**config.mk**
```make
export PLATFORM = asap7
export DESIGN_NAME = pc_sequencer_flat
export DESIGN_NICKNAME = d
export VERILOG_FILES = /design/src/rtl/pc_sequencer_if.sv /design/src/rtl/pc_sequencer.sv /design/src/flat_wrapper.sv
export SDC_FILE = /design/constraint.sdc
export NUM_CORES = 1
export LEC_CHECK = 0
export BUFFER_PORTS_ARGS = -buffer_cell BUFx2_ASAP7_75t_R
export CAP_MARGIN = 20
export CELL_PAD_IN_SITES_DETAIL_PLACEMENT = 2
export CELL_PAD_IN_SITES_GLOBAL_PLACEMENT = 2
export CORE_ASPECT_RATIO = 1.75
export CORE_MARGIN = 1.2
export CORE_UTILIZATION = 35
export CORNER = BC
export CTS_BUF_LIST = BUFx8_ASAP7_75t_R
export DETAILED_ROUTE_END_ITERATION = 16
export PLACE_DENSITY = 0.83
export SYNTH_ARGS = -nofsm -noshare
export SYNTH_HDL_FRONTEND = slang
export SYNTH_SLANG_ARGS = --single-unit
```
**constraint.sdc**
```tcl
# times in ps, capacitances in fF
create_clock -name clk -period 256 [get_ports clk]
set_input_delay 51.2 -clock clk [delete_from_list [all_inputs] [get_ports clk]]
set_output_delay 51.2 -clock clk [all_outputs]
set_load 2 [all_outputs]
```
**src/rtl/pc_sequencer_if.sv**
```systemverilog
// Control-to-sequencer bundle: redirect requests in, PC/EPC/RAS status out.
// Outputs are all registered inside the sequencer; the only hold mechanism is stall.
interface pc_sequencer_if #(
  parameter int ADDR_W = 32
);
  logic              stall;
  logic              branch_taken;
  logic [ADDR_W-1:0] branch_target;
  logic              jump;
  logic              jump_link;
  logic [ADDR_W-1:0] jump_target;
  logic              jump_reg;
  logic [ADDR_W-1:0] jr_target;
  logic              ret;
  logic              trap;
  logic [ADDR_W-1:0] pc;
  logic [ADDR_W-1:0] epc;
  logic              misaligned;
  logic              ras_empty;
  logic              ras_overflow;

  modport master (
    output stall, branch_taken, branch_target, jump, jump_link, jump_target,
           jump_reg, jr_target, ret, trap,
    input  pc, epc, misaligned, ras_empty, ras_overflow
  );

  modport slave (
    input  stall, branch_taken, branch_target, jump, jump_link, jump_target,
           jump_reg, jr_target, ret, trap,
    output pc, epc, misaligned, ras_empty, ras_overflow
  );
endinterface

```
**src/rtl/pc_sequencer.sv**
```systemverilog
// Registered PC with prioritised redirect, return-address stack and trap capture.
// Redirects land on pc one edge later; under stall they park in a pending register.
module pc_sequencer #(
  parameter int                ADDR_W      = 32,
  parameter logic [ADDR_W-1:0] RESET_PC    = '0,
  parameter logic [31:0]       TRAP_VEC    = 32'h0000_0080,
  parameter int                INSTR_BYTES = 4,
  parameter int                RAS_DEPTH   = 4
) (
  input  logic            clk,
  input  logic            rst_n,
  pc_sequencer_if.slave   bus
);
  localparam int                PTR_W      = $clog2(RAS_DEPTH);
  localparam int                CNT_W      = PTR_W + 1;
  localparam logic [ADDR_W-1:0] ALIGN_MASK = ADDR_W'(INSTR_BYTES - 1);
  localparam logic [ADDR_W-1:0] TRAP_PC    = ADDR_W'(TRAP_VEC);
  localparam logic [ADDR_W-1:0] STEP       = ADDR_W'(INSTR_BYTES);
  localparam logic [CNT_W-1:0]  CNT_FULL   = CNT_W'(RAS_DEPTH);

  logic [ADDR_W-1:0] r_pc;
  logic [ADDR_W-1:0] r_epc;
  logic              r_misaligned;
  logic              r_pend_vld;
  logic [ADDR_W-1:0] r_pend_tgt;
  logic [ADDR_W-1:0] r_ras [RAS_DEPTH];
  logic [PTR_W-1:0]  r_top;
  logic [CNT_W-1:0]  r_cnt;
  logic              r_ovf;

  logic [ADDR_W-1:0] w_seq;
  logic [PTR_W-1:0]  w_top_inc;
  logic              w_redir;
  logic [ADDR_W-1:0] w_tgt;
  logic              w_push;
  logic              w_pop;
  logic              w_commit_vld;
  logic [ADDR_W-1:0] w_commit_tgt;
  logic              w_commit_bad;

  assign w_seq     = r_pc + STEP;
  assign w_top_inc = r_top + PTR_W'(1);

  // Trap wins outright and performs no RAS operation, so it is excluded here.
  always_comb begin
    w_redir = 1'b0;
    w_tgt   = bus.branch_target;
    w_push  = 1'b0;
    w_pop   = 1'b0;
    if (!bus.trap) begin
      if (bus.ret) begin
        w_redir = 1'b1;
        if (r_cnt == '0) begin
          w_tgt = bus.jr_target;
        end else begin
          w_tgt = r_ras[r_top];
          w_pop = 1'b1;
        end
      end else if (bus.jump_reg) begin
        w_redir = 1'b1;
        w_tgt   = bus.jr_target;
      end else if (bus.jump) begin
        w_redir = 1'b1;
        w_tgt   = bus.jump_target;
        w_push  = bus.jump_link;
      end else if (bus.branch_taken) begin
        w_redir = 1'b1;
        w_tgt   = bus.branch_target;
      end
    end
  end

  // A fresh redirect beats whatever was parked during the stall.
  assign w_commit_vld = w_redir || r_pend_vld;
  assign w_commit_tgt = w_redir ? w_tgt : r_pend_tgt;
  assign w_commit_bad = w_commit_vld && ((w_commit_tgt & ALIGN_MASK) != '0);

  always_ff @(posedge clk) begin
    if (!rst_n) begin
      r_pc         <= RESET_PC;
      r_epc        <= '0;
      r_misaligned <= 1'b0;
      r_pend_vld   <= 1'b0;
      r_pend_tgt   <= '0;
      r_top        <= '0;
      r_cnt        <= '0;
      r_ovf        <= 1'b0;
    end else begin
      r_misaligned <= 1'b0;
      if (bus.trap) begin
        r_epc      <= r_pc;
        r_pc       <= TRAP_PC;
        r_pend_vld <= 1'b0;
      end else if (bus.stall) begin
        if (w_redir) begin
          r_pend_vld <= 1'b1;
          r_pend_tgt <= w_redir ? w_tgt : r_pend_tgt;
        end
      end else begin
        r_pend_vld <= 1'b0;
        if (!w_commit_vld) begin
          r_pc <= w_seq;
        end else if (w_commit_bad) begin
          r_pc         <= TRAP_PC;
          r_epc        <= w_commit_tgt;
          r_misaligned <= 1'b1;
        end else begin
          r_pc <= w_commit_tgt;
        end
      end

      // Circular stack: a push on a full stack lands on the oldest slot.
      if (w_push) begin
        r_top          <= w_top_inc;
        r_ras[w_top_inc] <= w_seq;
        if (r_cnt == CNT_FULL) begin
          r_ovf <= 1'b1;
        end else begin
          r_cnt <= r_cnt + CNT_W'(1);
        end
      end else if (w_pop) begin
        r_top <= r_top - PTR_W'(1);
        r_cnt <= r_cnt - CNT_W'(1);
      end
    end
  end

  assign bus.pc           = r_pc;
  assign bus.epc          = r_epc;
  assign bus.misaligned   = r_misaligned;
  assign bus.ras_empty    = (r_cnt == '0);
  assign bus.ras_overflow = r_ovf;
endmodule

```
**src/flat_wrapper.sv**
```systemverilog
// flat-port wrapper written by rule: the top's interface ports become plain ports
module pc_sequencer_flat 
#(
  parameter int                ADDR_W      = 32,
  parameter logic [ADDR_W-1:0] RESET_PC    = '0,
  parameter logic [31:0]       TRAP_VEC    = 32'h0000_0080,
  parameter int                INSTR_BYTES = 4,
  parameter int                RAS_DEPTH   = 4
)
  (clk, rst_n, bus_stall, bus_branch_taken, bus_branch_target, bus_jump, bus_jump_link, bus_jump_target, bus_jump_reg, bus_jr_target, bus_ret, bus_trap, bus_pc, bus_epc, bus_misaligned, bus_ras_empty, bus_ras_overflow);
  pc_sequencer_if #(.ADDR_W(ADDR_W)) bus_i ();
  input  logic clk;
  input  logic rst_n;
  input wire logic [$bits(bus_i.stall)-1:0] bus_stall;
  input wire logic [$bits(bus_i.branch_taken)-1:0] bus_branch_taken;
  input wire logic [$bits(bus_i.branch_target)-1:0] bus_branch_target;
  input wire logic [$bits(bus_i.jump)-1:0] bus_jump;
  input wire logic [$bits(bus_i.jump_link)-1:0] bus_jump_link;
  input wire logic [$bits(bus_i.jump_target)-1:0] bus_jump_target;
  input wire logic [$bits(bus_i.jump_reg)-1:0] bus_jump_reg;
  input wire logic [$bits(bus_i.jr_target)-1:0] bus_jr_target;
  input wire logic [$bits(bus_i.ret)-1:0] bus_ret;
  input wire logic [$bits(bus_i.trap)-1:0] bus_trap;
  output wire logic [$bits(bus_i.pc)-1:0] bus_pc;
  output wire logic [$bits(bus_i.epc)-1:0] bus_epc;
  output wire logic [$bits(bus_i.misaligned)-1:0] bus_misaligned;
  output wire logic [$bits(bus_i.ras_empty)-1:0] bus_ras_empty;
  output wire logic [$bits(bus_i.ras_overflow)-1:0] bus_ras_overflow;
  assign bus_i.stall = bus_stall;
  assign bus_i.branch_taken = bus_branch_taken;
  assign bus_i.branch_target = bus_branch_target;
  assign bus_i.jump = bus_jump;
  assign bus_i.jump_link = bus_jump_link;
  assign bus_i.jump_target = bus_jump_target;
  assign bus_i.jump_reg = bus_jump_reg;
  assign bus_i.jr_target = bus_jr_target;
  assign bus_i.ret = bus_ret;
  assign bus_i.trap = bus_trap;
  assign bus_pc = bus_i.pc;
  assign bus_epc = bus_i.epc;
  assign bus_misaligned = bus_i.misaligned;
  assign bus_ras_empty = bus_i.ras_empty;
  assign bus_ras_overflow = bus_i.ras_overflow;
  pc_sequencer #(.ADDR_W(ADDR_W), .RESET_PC(RESET_PC), .TRAP_VEC(TRAP_VEC), .INSTR_BYTES(INSTR_BYTES), .RAS_DEPTH(RAS_DEPTH)) u_core (.clk(clk), .rst_n(rst_n), .bus(bus_i));
endmodule
```
# Word-level counts from Yosys, hierarchy flattened
# Memories as Yosys holds them, arrays and structs flattened. A register that Yosys moved wholly into a read port is not among the register bits.
# Index checks and enable logic that the tools add are counted.
dict set report totals {
  regBits 104
  ram_bits 128
  in_bits 105
  output_inout_bits 67
  wordCells 73
  memories 1
}
# memory words word_bits rd rd_clocked_by_memory_dff wr line_no
set memory_table {}
lappend memory_table {u_core.r_ras 4 32 1 1 1 pc_sequencer.sv:26} ;# logic [ADDR_W-1:0] r_ras [RAS_DEPTH];
dict set report classes {
  add_sub_neg 5
  eq_ne 3
  mux 37
  bitwise_logic 4
  n_reduce_logical 14
}
# operator n
set ops {}
lappend ops {{two-way mux 32 bit} 12}
lappend ops {{adder 32 x 3 -> 32 bit (second input constant)} 1}
lappend ops {{nonzero test 32 bit} 1}
lappend ops {{two-way mux 1 bit} 16}
lappend ops {{two-way mux 8 bit} 2}
lappend ops {{two-way mux 3 bit} 3}
lappend ops {{two-way mux 2 bit} 4}
lappend ops {{AND reduction 2 bit} 3}
lappend ops {{nonzero test 2 bit} 3}
lappend ops {{inverter 1 bit} 4}
lappend ops {{OR reduction 4 bit} 1}
lappend ops {{adder 3 x 1 -> 3 bit (second input constant)} 1}
lappend ops {{== test 3 bit (second input constant)} 1}
lappend ops {{zero test 3 bit} 1}
lappend ops {{AND reduction 3 bit} 1}
lappend ops {{OR reduction 3 bit} 1}
lappend ops {{subtractor 3 x 1 -> 3 bit (second input constant)} 1}
lappend ops {{adder 2 x 1 -> 2 bit (second input constant)} 1}
lappend ops {{!= test 2 x 1 -> 1 bit (second input constant)} 1}
lappend ops {{!= test 2 bit (second input constant)} 1}
lappend ops {{OR reduction 2 bit} 1}
lappend ops {{subtractor 2 x 1 -> 2 bit (second input constant)} 1}
lappend ops {{logical AND 1 bit} 1}
lappend ops {{logical OR 1 bit} 1}

# Logic depth before layout (Yosys ltp)
# Gate-level depths: netlist of the first run.
dict set report depth {
  ltp_word 12
  mapped_depth 10
  mapped_depth_nobuf 7
}

# Worst setup path before layout of the first run
# Ideal clock, no wire load.
dict set report synth_timing {
  path_type {register -> register}
  startpoint {reg u_core.r_pc[2], in the netlist u_core.bus.pc[2]}
  endpoint {reg u_core.r_pc[31], in the netlist u_core.bus.pc[31]}
  setup_time_ps 9.3
  t_arrival_ps 267.6
  required_time_ps 246.7
  slack_ps -20.9
  stages_incl_launch_ff 10
  path_buffers 2
  synth_period_minus_slack_ps 276.9
  path_cell_list {DFFHQNx1 BUFx6f OR5x1 OR5x1 BUFx6f OR3x2 OR4x1 XNOR2x1 AO22x1 AO32x1}
}
dict set report synth_via {
  elab_chain_len 2
}
# element line_no
set synth_rtl {}
lappend synth_rtl {{start, declared} pc_sequencer.sv:21} ;# logic [ADDR_W-1:0] r_pc;
lappend synth_rtl {{start signal, assigned} pc_sequencer.sv:102} ;# r_pc <= w_seq;
lappend synth_rtl {{start signal, assigned} pc_sequencer.sv:108} ;# r_pc <= w_commit_tgt;
lappend synth_rtl {{adder 32 x 3 -> 32 bit} pc_sequencer.sv:41} ;# assign w_seq = r_pc + STEP;
lappend synth_rtl {{two-way mux 32 bit} pc_sequencer.sv:101} ;# if (!w_commit_vld) begin
# No other way between the ends.
# A chain may end at the register's enable or synchronous reset.

# Worst setup path in the final report of the first run
dict set report layout_timing {
  startpoint {reg u_core.r_pc[5], in the netlist u_core.bus.pc[5]}
  endpoint {reg u_core.r_pc[30], in the netlist u_core.bus.pc[30]}
}
# The elaborated chain is that of the path after synthesis.

==> results of run 1 <==
cell usage after synthesis (all sizes together):
| cell | n |
|---|---|
| AND2 | 120 |
| AND3 | 32 |
| AND4 | 7 |
| AO21 | 188 |
| AO22 | 10 |
| AO221 | 2 |
| AO222 | 1 |
| AO32 | 22 |
| AOI21 | 10 |
| AOI211 | 12 |
| AOI22 | 4 |
| BUF | 133 |
| DFFHQN | 234 |
| INV | 158 |
| NAND2 | 168 |
| NAND3 | 1 |
| NOR2 | 64 |
| OA21 | 102 |
| OA211 | 152 |
| OA22 | 2 |
| OA31 | 43 |
| OAI21 | 14 |
| OR2 | 34 |
| OR3 | 41 |
| OR4 | 11 |
| OR5 | 2 |
| XNOR2 | 21 |
| XOR2 | 1 |
routing by layer:
metal	track usage	routed length, um	share of wire	up-vias
M2	0.209	2190	0.37	8726
M7	0	0	0	-
M1	-	-	-	5895
M4	0.0177	371	0.063	137
M6	0	0	0	0
M5	0.0223	184	0.031	0
M3	0.233	3130	0.53	635
worst paths after layout:
check,from,to,slack (ps),cells after the start
min,rst_n,u_core.r_cnt[2],18,2
max reg2reg,u_core.bus.pc[5],u_core.bus.pc[30],-6,7
max,u_core.bus.pc[5],u_core.bus.pc[30],-6,7
min reg2reg,u_core.bus.epc[22],u_core.bus.epc[22],41,1
cells by family after synthesis:
group / count (synthesis)
buffers and inverters: 291
and+or+nand+nor: 480
AOI/OAI and AO/OA: 562
DFF: 234
xor gates and xnor gates: 22
through the flow:
stage	util	worst slack, ps
after floorplan	-	-16.2
after global placement	0.400	-12.4
after detailed placement	0.400	-16.4
after CTS	0.411	0.123
after global routing	0.413	-4.03
final	0.413	-5.68
sequential cells by signal (all words and copies together) (netlist names), named ones only:
name and cells:
u_core.bus.epc 32, u_core.bus.pc 32, u_core.r_cnt 3, u_core.r_pend_tgt 32, u_core.r_top 2, u_core.r_ras 128, u_core.bus.ras_overflow 1, u_core.r_pend_vld 1
u_core.bus.misaligned 1
layout by cell type, fill, tap and decap left out, types with 32 or more instances in the layout:
cell                  count
DFFHQNx1_ASAP7_75t_R    233
AO21x1_ASAP7_75t_R      186
BUFx2_ASAP7_75t_R       173
NAND2x1_ASAP7_75t_R     168
INVx1_ASAP7_75t_R       163
OA211x2_ASAP7_75t_R     152
AND2x2_ASAP7_75t_R      120
BUFx3_ASAP7_75t_R       112
OA21x2_ASAP7_75t_R      102
NOR2x1_ASAP7_75t_R       62
BUFx6f_ASAP7_75t_R       51
OA31x2_ASAP7_75t_R       43
OR3x1_ASAP7_75t_R        39
OR2x2_ASAP7_75t_R        32
area by class of cell:
type	count	area, um2
fillers	3401	324
multi-input cells	1064	111
flip-flops and latches	234	68.2
repair buffers	337	30.0
inverters	158	6.94
well taps	230	6.71
clock buffers	29	5.07
clock inverters	8	0.379
power by group:
group	switching [W]	internal, W	total (W)
registers	0.0000661	0.00152	0.00159
logic	0.000351	0.000393	0.000745
clock network	0.000482	0.000518	0.00100
repair_timing:
| item | 4_1_cts | 5_1_grt |
|---|---|---|
| setup endpoints to repair | 5 | 27 |
| cloned | 0 | 2 |
| setup buffers | 2 | 7 |
| gates resized for setup | 5 | 6 |
| pin swaps | 4 | 21 |
==> reports/metrics.cfg, run 1 <==
[run_status]
run_status=finished, violations left
violations_in_the_final_reports=setup timing

[logic_synthesis]
synth_simple_gate_area_frac=0.217
synth_comb_area_leader=compound AO/OA/AOI/OAI gates
seq_area_frac_synth=0.350
yosysWarnings=1
synthAdderAreaFrac=0
compound_cell_area_share_of_the_yosys_netlist=0.329
synthTopCellsByArea=DFFHQNx1_ASAP7_75t_R 35%, OA211x2_ASAP7_75t_R 9.1%, AO21x1_ASAP7_75t_R 8.4%
syn-cell-area_um2=195
syn_nets=1694
syn-instance-count=1589
synth-seq-cells=234
synth_top_area_cell=DFFHQNx1_ASAP7_75t_R
synth_xor_xnor_area_share=0.0182
yosysUniqueCellTypes=32
synth_area_per_cell_um2=0.123
netlist.area_leader.share=0.350

[timing]
hold-worst-slack_ps=17.9
max_slew.worst_pin.slew_ps=111
rsz0062_at_grt=yes
timing.final.setup_violations=25
timing.final.crit_period_ps=262
period_share=1.02
post-route-worst-setup-slack_ps=-5.68
fin_skew_ps=4.55
clock.fmax_mhz=3820
timing_hold_violations_final=0
fin_tns_setup_ps=-58.2
slew_headroom=0.654
report.final.slew_viol_count=0

[floorplanning]
design.die.area_um2=681
coreArea_um2=552
die_h_um=33.6
floorplan.initialDensity=0.354
io_pins=172
dieWidth_um=20.2
floorplan.rows=115

[drt]
post_drt_wl_per_cell_um=2.85
detail_route.drc_violations=0
routed_wirelength_mm=5.87
first_pass_iters=4
drt.antenna.violating_nets=0
route.detailed.vias_per_inst=7.47
num_vias=15400
drt-initial-drc-count=266

[global_routing]
grt_max_degree=56
overflow=0
grt_use_total=0.101
first_global_vias=15300
grt_first_pass_wirelength_mm=8.64

[setup_path]
start_kind=flop
timing.setup.critical_path_class=reg2reg
crit_family=simple AND/OR/NAND/NOR gates
cp_max_fo=3
crit_required_ps=314
max_stage_delay_ps=48
critical_path_buf_inv_count=0
most_repeated_library_cell_on_the_critical_path=OR5x1_ASAP7_75t_R
critical_path_top_delay_cell=OR5x1_ASAP7_75t_R
critPathCaptureType=flop
cp_data_arrival_time_ps=320
cp_cell_sequence=OR5x1 -> OR5x1 -> OR3x2 -> OR4x1 -> XNOR2x2 -> AO32x1 -> AO21x1

[cts]
h-tree-depth=1
path_clk_slew_ps=13
cts.path.max_buffers=3
ctsRootBufferMaster=BUFx8_ASAP7_75t_R
cts_hold_buffers=0
numCtsBuffers=25
clock_latency_ps=64
tritoncts=built
cts.sinks=234

[placed_design]
dpl.cell_count=2012
finalWeightedCongestion=0.564
dp_hpwl_mm=4.59
port_buffers=171
placement.cell_area_um2=221

[power_and_ir_drop]
power_density_nw_per_um2=14600
power.static_leakage_nw=159
design_power_total_w=0.00333
max-vdd-ir-drop_uv=3630

[cells_and_area]
post_route_cells_drive_above_1_share=0.468
num_antenna_cells=0
finish.cell_count_without_fillers=2060
final_nets=1925
syn_to_final_growth_pct=16.8
cell_area_after_layout_um2=228

[hold_path]
hold_path_class=in2reg

[run]
total_of_max_cap_violations=0

Note: power is estimated with default switching activity, not from simulation.
==> run 2, diff against run 1 <==
--- a/config.mk
+++ b/config.mk
@@ -15,3 +15,3 @@
 export CORNER = BC
-export CTS_BUF_LIST = BUFx8_ASAP7_75t_R
+export CTS_BUF_LIST = BUFx4_ASAP7_75t_R BUFx8_ASAP7_75t_R
 export DETAILED_ROUTE_END_ITERATION = 16
==> constraint.sdc (replaced) <==
# times in ps, capacitances in fF
create_clock -name clk -period 256 [get_ports clk]
set_input_delay 25.6 -clock clk [delete_from_list [all_inputs] [get_ports clk]]
set_output_delay 25.6 -clock clk [all_outputs]
set_load 2 [all_outputs]
==> run 2 against run 1 <==
Against the previous run: the flow now finishes without violations; sequential cell count did not move; cell area shrank 1.3%; sequential power about the same; final cell count shrank 1.5%; worst setup slack gained 9.1 ps; first-iteration DRC count shrank 5.3%; critical endpoint is now u_core.bus.epc[2]; highest routed layer unchanged.
==> reports/metrics.cfg, run 2 (synthesis gave the netlist of run 1 again) <==
[run_status]
run_status=finished clean

[power_and_ir_drop]
clock_network_fraction_of_total_power=0.333
seq_power_share=0.457
netSwitchingPower_w=0.000915
max-vdd-ir-drop_uv=3860
power_switching_share=0.263
power.static_leakage_nw=155
comb_power_share=0.210
power_density_nw_per_um2=15400
internal-power_w=0.00256

[cts]
cts.sinks=234
post_cts.repair.setup_buffers=0
path_clk_slew_ps=13
ctsRootBufferMaster=BUFx8_ASAP7_75t_R
clock_latency_ps=64
h-tree-depth=1
cts.path.max_buffers=3
tritoncts=built
numCtsBuffers=25

[global_routing]
first_global_vias=15300
grt_use_total=0.101
globalRoutem3Util=0.238
grt.busiest_layer=M3
grt.m4_usage=0.0165
grt_util_m2=0.207
grt_first_pass_wirelength_mm=8.66
grt_max_degree=68
overflow=0

[floorplanning]
floorplan.initialDensity=0.354
design.die.area_um2=681
dieWidth_um=20.2
die_h_um=33.6
io_pins=172
coreArea_um2=552
floorplan.rows=115

[drt]
route.detailed.vias_per_inst=7.55
dr_wl_m4_um=386
routedLengthm2_mm=2.14
post_drt_wl_per_cell_um=2.90
wl_m3_mm=3.16
drt-initial-drc-count=252
drt.antenna.violating_nets=0
first_pass_iters=4
detail_route.drc_violations=0
routed_wirelength_mm=5.88
num_vias=15300

[cells_and_area]
final_nets=1887
syn_to_final_growth_pct=15.3
post_route_cells_drive_above_1_share=0.460
num_antenna_cells=0
most-common-layout-cells=233 x DFFHQNx1_ASAP7_75t_R, 186 x AO21x1_ASAP7_75t_R, 172 x BUFx2_ASAP7_75t_R
largest_reg_flops=128
mostFrequentLayoutCell=DFFHQNx1_ASAP7_75t_R
finish.cell_count_without_fillers=2029
registers.top_by_ff_count=u_core.r_ras
cell_area_after_layout_um2=225

[timing]
slew_headroom=0.544
timing_hold_violations_final=0
max_slew.worst_pin.slew_ps=146
clock.fmax_mhz=3960
rsz0062_at_grt=yes
report.final.slew_viol_count=0
period_share=0.987
fin_skew_ps=4.58
timing.final.setup_violations=0
timing.final.crit_period_ps=253

[setup_path]
crit_required_ps=315
critPathCaptureType=flop
cp_cell_sequence=NAND3x1 -> INVx2 -> BUFx6f -> OR3x1 -> AO221x1 -> OA211x2 -> OA211x2 -> AO21x1
max_stage_delay_ps=41
most_repeated_library_cell_on_the_critical_path=OA211x2_ASAP7_75t_R
timing.setup.critical_path_class=reg2reg
start_kind=flop
cp_max_fo=17
critical_path_top_delay_cell=DFFHQNx1_ASAP7_75t_R
cp_data_arrival_time_ps=312

[placed_design]
placement.cell_area_um2=218
dpl.cell_count=1984
dp_hpwl_mm=4.55
finalWeightedCongestion=0.570
port_buffers=171

[hold_path]
hold_path_class=in2reg

[run]
total_of_max_cap_violations=0

[run 2: changes by cell type in the layout (fill, tap and decap cells not counted), moves of 2 or more]
cell	delta
BUFx3_ASAP7_75t_R	-29
AO22x1_ASAP7_75t_R	+2
NOR2x2_ASAP7_75t_R	-2
NOR2x1_ASAP7_75t_R	+2
BUFx6f_ASAP7_75t_R	-7
OR2x2_ASAP7_75t_R	+2
BUFx4_ASAP7_75t_R	+10
AO22x2_ASAP7_75t_R	-2
OR2x6_ASAP7_75t_R	-2
BUFx8_ASAP7_75t_R	+3
INVx1_ASAP7_75t_R	-6
[run 2: worst paths after layout]
| kind | slack [ps] | endpoint | from | cells after the start |
|---|---|---|---|---|
| worst max-delay path | 3 | u_core.bus.epc[2] | u_core.r_cnt[0] | 8 |
| worst min-delay path | 7 | u_core.r_cnt[2] | rst_n | 3 |
| worst max register to register | 3 | u_core.bus.epc[2] | u_core.r_cnt[0] | 8 |
| worst min register to register | 41 | u_core.bus.epc[1] | u_core.bus.epc[1] | 1 |
[run 2: layout make-up]
cell class / count / area (um2)
Tap cell: 230 / 6.71
Clock buffer: 42 / 6.62
Timing Repair Buffer: 299 / 26.2
Sequential cell: 234 / 68.2
Fill cell: 3418 / 327
Clock inverter: 2 / 0.117
Multi-Input combinational cell: 1064 / 110
Inverter: 158 / 6.93
[run 2: metal layers]
layer	part of all wire	up-vias
M1	-	5828
M2	0.36	8705
M3	0.54	650
M4	0.066	135
M5	0.030	0
M6	0	0
M7	0	-
[run 2: repair_timing]
| item | CTS | global route |
|---|---|---|
| setup endpoints to repair | 0 | 6 |
| hold buffers | 1 | 0 |
| gates resized for setup | 0 | 4 |
| endpoints found under the hold margin | 6 | 0 |
[run 2: metrics by stage]
step | TNS [ps] | hold WS (ps) | utilization | setup slack [ps] | power (W)
floorplan | -77.2 | 37.8 | - | -16.2 | 0.00218
global placement | 0 | 40.4 | 0.395 | 1.66 | 0.00234
detailed placement | 0 | 40.4 | 0.395 | 0.0308 | 0.00236
CTS | 0 | 1.93 | 0.408 | 0.378 | 0.00348
global route | -0.947 | 3.03 | 0.408 | -0.947 | 0.00356
finish | 0 | 6.69 | 0.408 | 3.41 | 0.00347
[run 2: power groups by stage]
stage          registers, W  logic [W]  clock network (W)
2_1_floorplan       0.00162   0.000556                  0
6_report            0.00159   0.000730            0.00116
3_5_place_dp        0.00163   0.000725                  0
5_1_grt             0.00159   0.000759            0.00121
3_3_place_gp        0.00163   0.000714                  0
4_1_cts             0.00159   0.000729            0.00116
[run 2: critical path: cells and delay by family, from the launching register on]
family | cells | cell delay (ps)
flip-flops | 1 | 41
AO/OA/AOI/OAI | 4 | 100
buffers and inverters | 2 | 36
AND/OR/NAND/NOR | 2 | 59
==> run 3, diff against run 2 <==
- ABC_AREA: unset -> 1
- CORE_UTILIZATION: 35 -> 36
- PLACE_DENSITY: 0.83 -> 0.85
==> run 3 against run 2 <==
Against the previous run: clock skew grew 0.50 ps; routed wire length up 4.6%; cell area is 7.5% higher; register-to-register slack better by 6 ps; sequential cell count unchanged; worst setup slack improved by 3.9 ps; global-route usage is essentially flat; critical path type is now reg2out; largest cell class unchanged; largest power group unchanged.
==> reports/metrics.cfg, run 3 <==
[logic_synthesis]
synthTopCellsByArea=DFFHQNx1_ASAP7_75t_R 32%, AOI21x1_ASAP7_75t_R 12%, OAI21x1_ASAP7_75t_R 9.4%
syn-instance-count=1786
synth_top_area_cell=DFFHQNx1_ASAP7_75t_R
synth_common_cells=234 x DFFHQNx1_ASAP7_75t_R, 220 x AOI21x1_ASAP7_75t_R, 219 x INVx1_ASAP7_75t_R
syn_nets=1891
yosysWarnings=1
synth-seq-cells=234
synth_area_per_cell_um2=0.120
ys_async_sr_fraction=0
synth_most_common_cell=DFFHQNx1_ASAP7_75t_R
yosysUniqueCellTypes=28
seq_area_frac_synth=0.319
netlist.area_leader.share=0.319
syn-cell-area_um2=214
ys.flop_type=DFFHQNx1_ASAP7_75t_R

[cells_and_area]
num_antenna_cells=0
post_route_cells_drive_above_1_share=0.236
registers.top_by_ff_count=u_core.r_ras
most-common-layout-cells=229 x DFFHQNx1_ASAP7_75t_R, 220 x AOI21x1_ASAP7_75t_R, 215 x INVx1_ASAP7_75t_R
final_nets=2072
syn_to_final_growth_pct=13.1
largest_reg_flops=128
mostFrequentLayoutCell=DFFHQNx1_ASAP7_75t_R
cell_area_after_layout_um2=242

[cts]
clock_latency_ps=65
numCtsBuffers=26
h-tree-depth=1
ctsRootBufferMaster=BUFx8_ASAP7_75t_R
path_clk_slew_ps=12
cts.path.max_buffers=3
cts.sinks=234
tritoncts=built

[setup_path]
worst-r2r-setup-slack_ps=9
timing.setup.critical_path_class=reg2out
crit_required_ps=230
cp_data_arrival_time_ps=223
worst-r2r-cell-count=8
start_kind=flop
rr_endpoint=u_core.r_ras[2][25]
cp_max_fo=14
critPathCaptureType=primary output
critical_path.reg2reg.startpoint=u_core.bus.pc[3]

[timing]
report.final.slew_viol_count=0
timing.final.crit_period_ps=249
timing.final.setup_violations=0
slew_headroom=0.432
fin_skew_ps=5.08
clock.fmax_mhz=4020
period_share=0.972
post-route-worst-setup-slack_ps=7.27
hold-worst-slack_ps=5.84
timing_hold_violations_final=0
max_slew.worst_pin.slew_ps=182

[power_and_ir_drop]
power_density_nw_per_um2=15400
max-vdd-ir-drop_uv=6130
power.static_leakage_nw=150

[drt]
routedLengthm2_mm=2.24
post_drt_wl_per_cell_um=2.78
drt.antenna.violating_nets=0
detail_route.drc_violations=0
first_pass_iters=4
drt-initial-drc-count=144
route.detailed.vias_per_inst=7.26
num_vias=16100
dr_wl_m4_um=346
routed_wirelength_mm=6.15
wl_m3_mm=3.35

[hold_path]
hold_path_class=in2reg
min_to=u_core.r_pend_tgt[4]
worst_hold_path.num_cells=5
holdCritStartpoint=bus_jr_target[4]

[global_routing]
grt_first_pass_wirelength_mm=9.14
grt_max_degree=54
first_global_vias=16000
grt_use_total=0.101
overflow=0

[floorplanning]
coreArea_um2=585
io_pins=172
design.die.area_um2=722
floorplan.initialDensity=0.366
dieWidth_um=20.8
die_h_um=34.6
floorplan.rows=118

[placed_design]
dp_hpwl_mm=4.87
placement.cell_area_um2=235
dp_slack_ps=5.05
port_buffers=171
finalWeightedCongestion=0.560

[run]
total_of_max_cap_violations=0

[run_status]
run_status=finished clean

==> run 3: changes by cell type after synthesis, moves of 40 or more <==
cell	delta
AND2x2_ASAP7_75t_R	-67
AOI21x1_ASAP7_75t_R	+210
INVx1_ASAP7_75t_R	+61
NAND3x1_ASAP7_75t_R	+66
NOR2x1_ASAP7_75t_R	+133
OA211x2_ASAP7_75t_R	-146
OA21x2_ASAP7_75t_R	-52
OA31x2_ASAP7_75t_R	-43
OAI21x1_ASAP7_75t_R	+159
OR3x1_ASAP7_75t_R	-40
==> run 3: cells by family after synthesis <==
group	count (synthesis)	synth area share
AND/OR/NAND/NOR	545	0.249
buffers and inverters	346	0.0893
AO/OA/AOI/OAI	642	0.329
flip-flops	234	0.319
XOR/XNOR	19	0.0142
==> run 3: cell type report <==
| type | count | area (um2) |
|---|---|---|
| clock buffer | 37 | 5.96 |
| clock inverter | 2 | 0.117 |
| fill | 3670 | 343 |
| inverter | 222 | 9.83 |
| multi-input combinational | 1206 | 127 |
| sequential | 234 | 68.3 |
| tap | 236 | 6.88 |
| timing repair buffer | 277 | 24.1 |
==> run 3: worst max-delay path by stage <==
stage,endpoint,slack (ps),from
3_3_place_gp,u_core.r_ras[2][20],8,bus_jump_reg
4_1_cts,bus_ras_empty,3,u_core.r_cnt[1]
5_1_grt,bus_ras_empty,-0.5,u_core.r_cnt[2]
2_1_floorplan,u_core.bus.epc[10],5,u_core.r_cnt[2]
3_5_place_dp,u_core.r_ras[2][20],5,bus_jump_reg
6_report,bus_ras_empty,7,u_core.r_cnt[2]
==> run 3: stage by stage <==
stage | power [W] | utilization | TNS, ps | instances
2_1_floorplan | 0.00244 | - | 0 | 1786
3_3_place_gp | 0.00264 | 0.402 | 0 | 2170
3_5_place_dp | 0.00266 | 0.402 | 0 | 2170
4_1_cts | 0.00372 | 0.413 | 0 | 2213
5_1_grt | 0.00381 | 0.414 | -0.490 | 2214
6_report | 0.00372 | 0.414 | 0 | 2214
==> run 3: layer usage <==
metal / track usage / vias to the layer above / part of all wire
M4: 0.0170 / 142 / 0.056
M5: 0.0232 / 0 / 0.034
M6: 0 / 0 / 0
M2: 0.208 / 9183 / 0.36
M7: 0 / - / 0
M1: - / 6161 / -
M3: 0.236 / 580 / 0.55
==> run 3: critical path, cell delays in order (launching register included) <==
cell and delay (ps):
DFFHQNx2_ASAP7_75t_R 53, INVx2_ASAP7_75t_R 16, NOR2x2_ASAP7_75t_R 20, BUFx4f_ASAP7_75t_R 23, BUFx4f_ASAP7_75t_R 26
==> run 3: timing repair <==
| item | CTS | global route |
|---|---|---|
| hold buffers | 4 | 0 |
| setup endpoints to repair | 1 | 36 |
| endpoints found under the hold margin | 6 | 0 |
| gates resized for setup | 5 | 4 |
| pin swaps | 0 | 1 |
| setup buffers | 0 | 1 |
==> run 3: where the power goes <==
part | switching (W) | leakage (nW) | internal, W | total [W]
registers | 0.0000934 | 35.1 | 0.00158 | 0.00167
clock network | 0.000497 | 5.16 | 0.000593 | 0.00109
logic | 0.000563 | 110 | 0.000390 | 0.000953
total | 0.00115 | 150 | 0.00256 | 0.00372
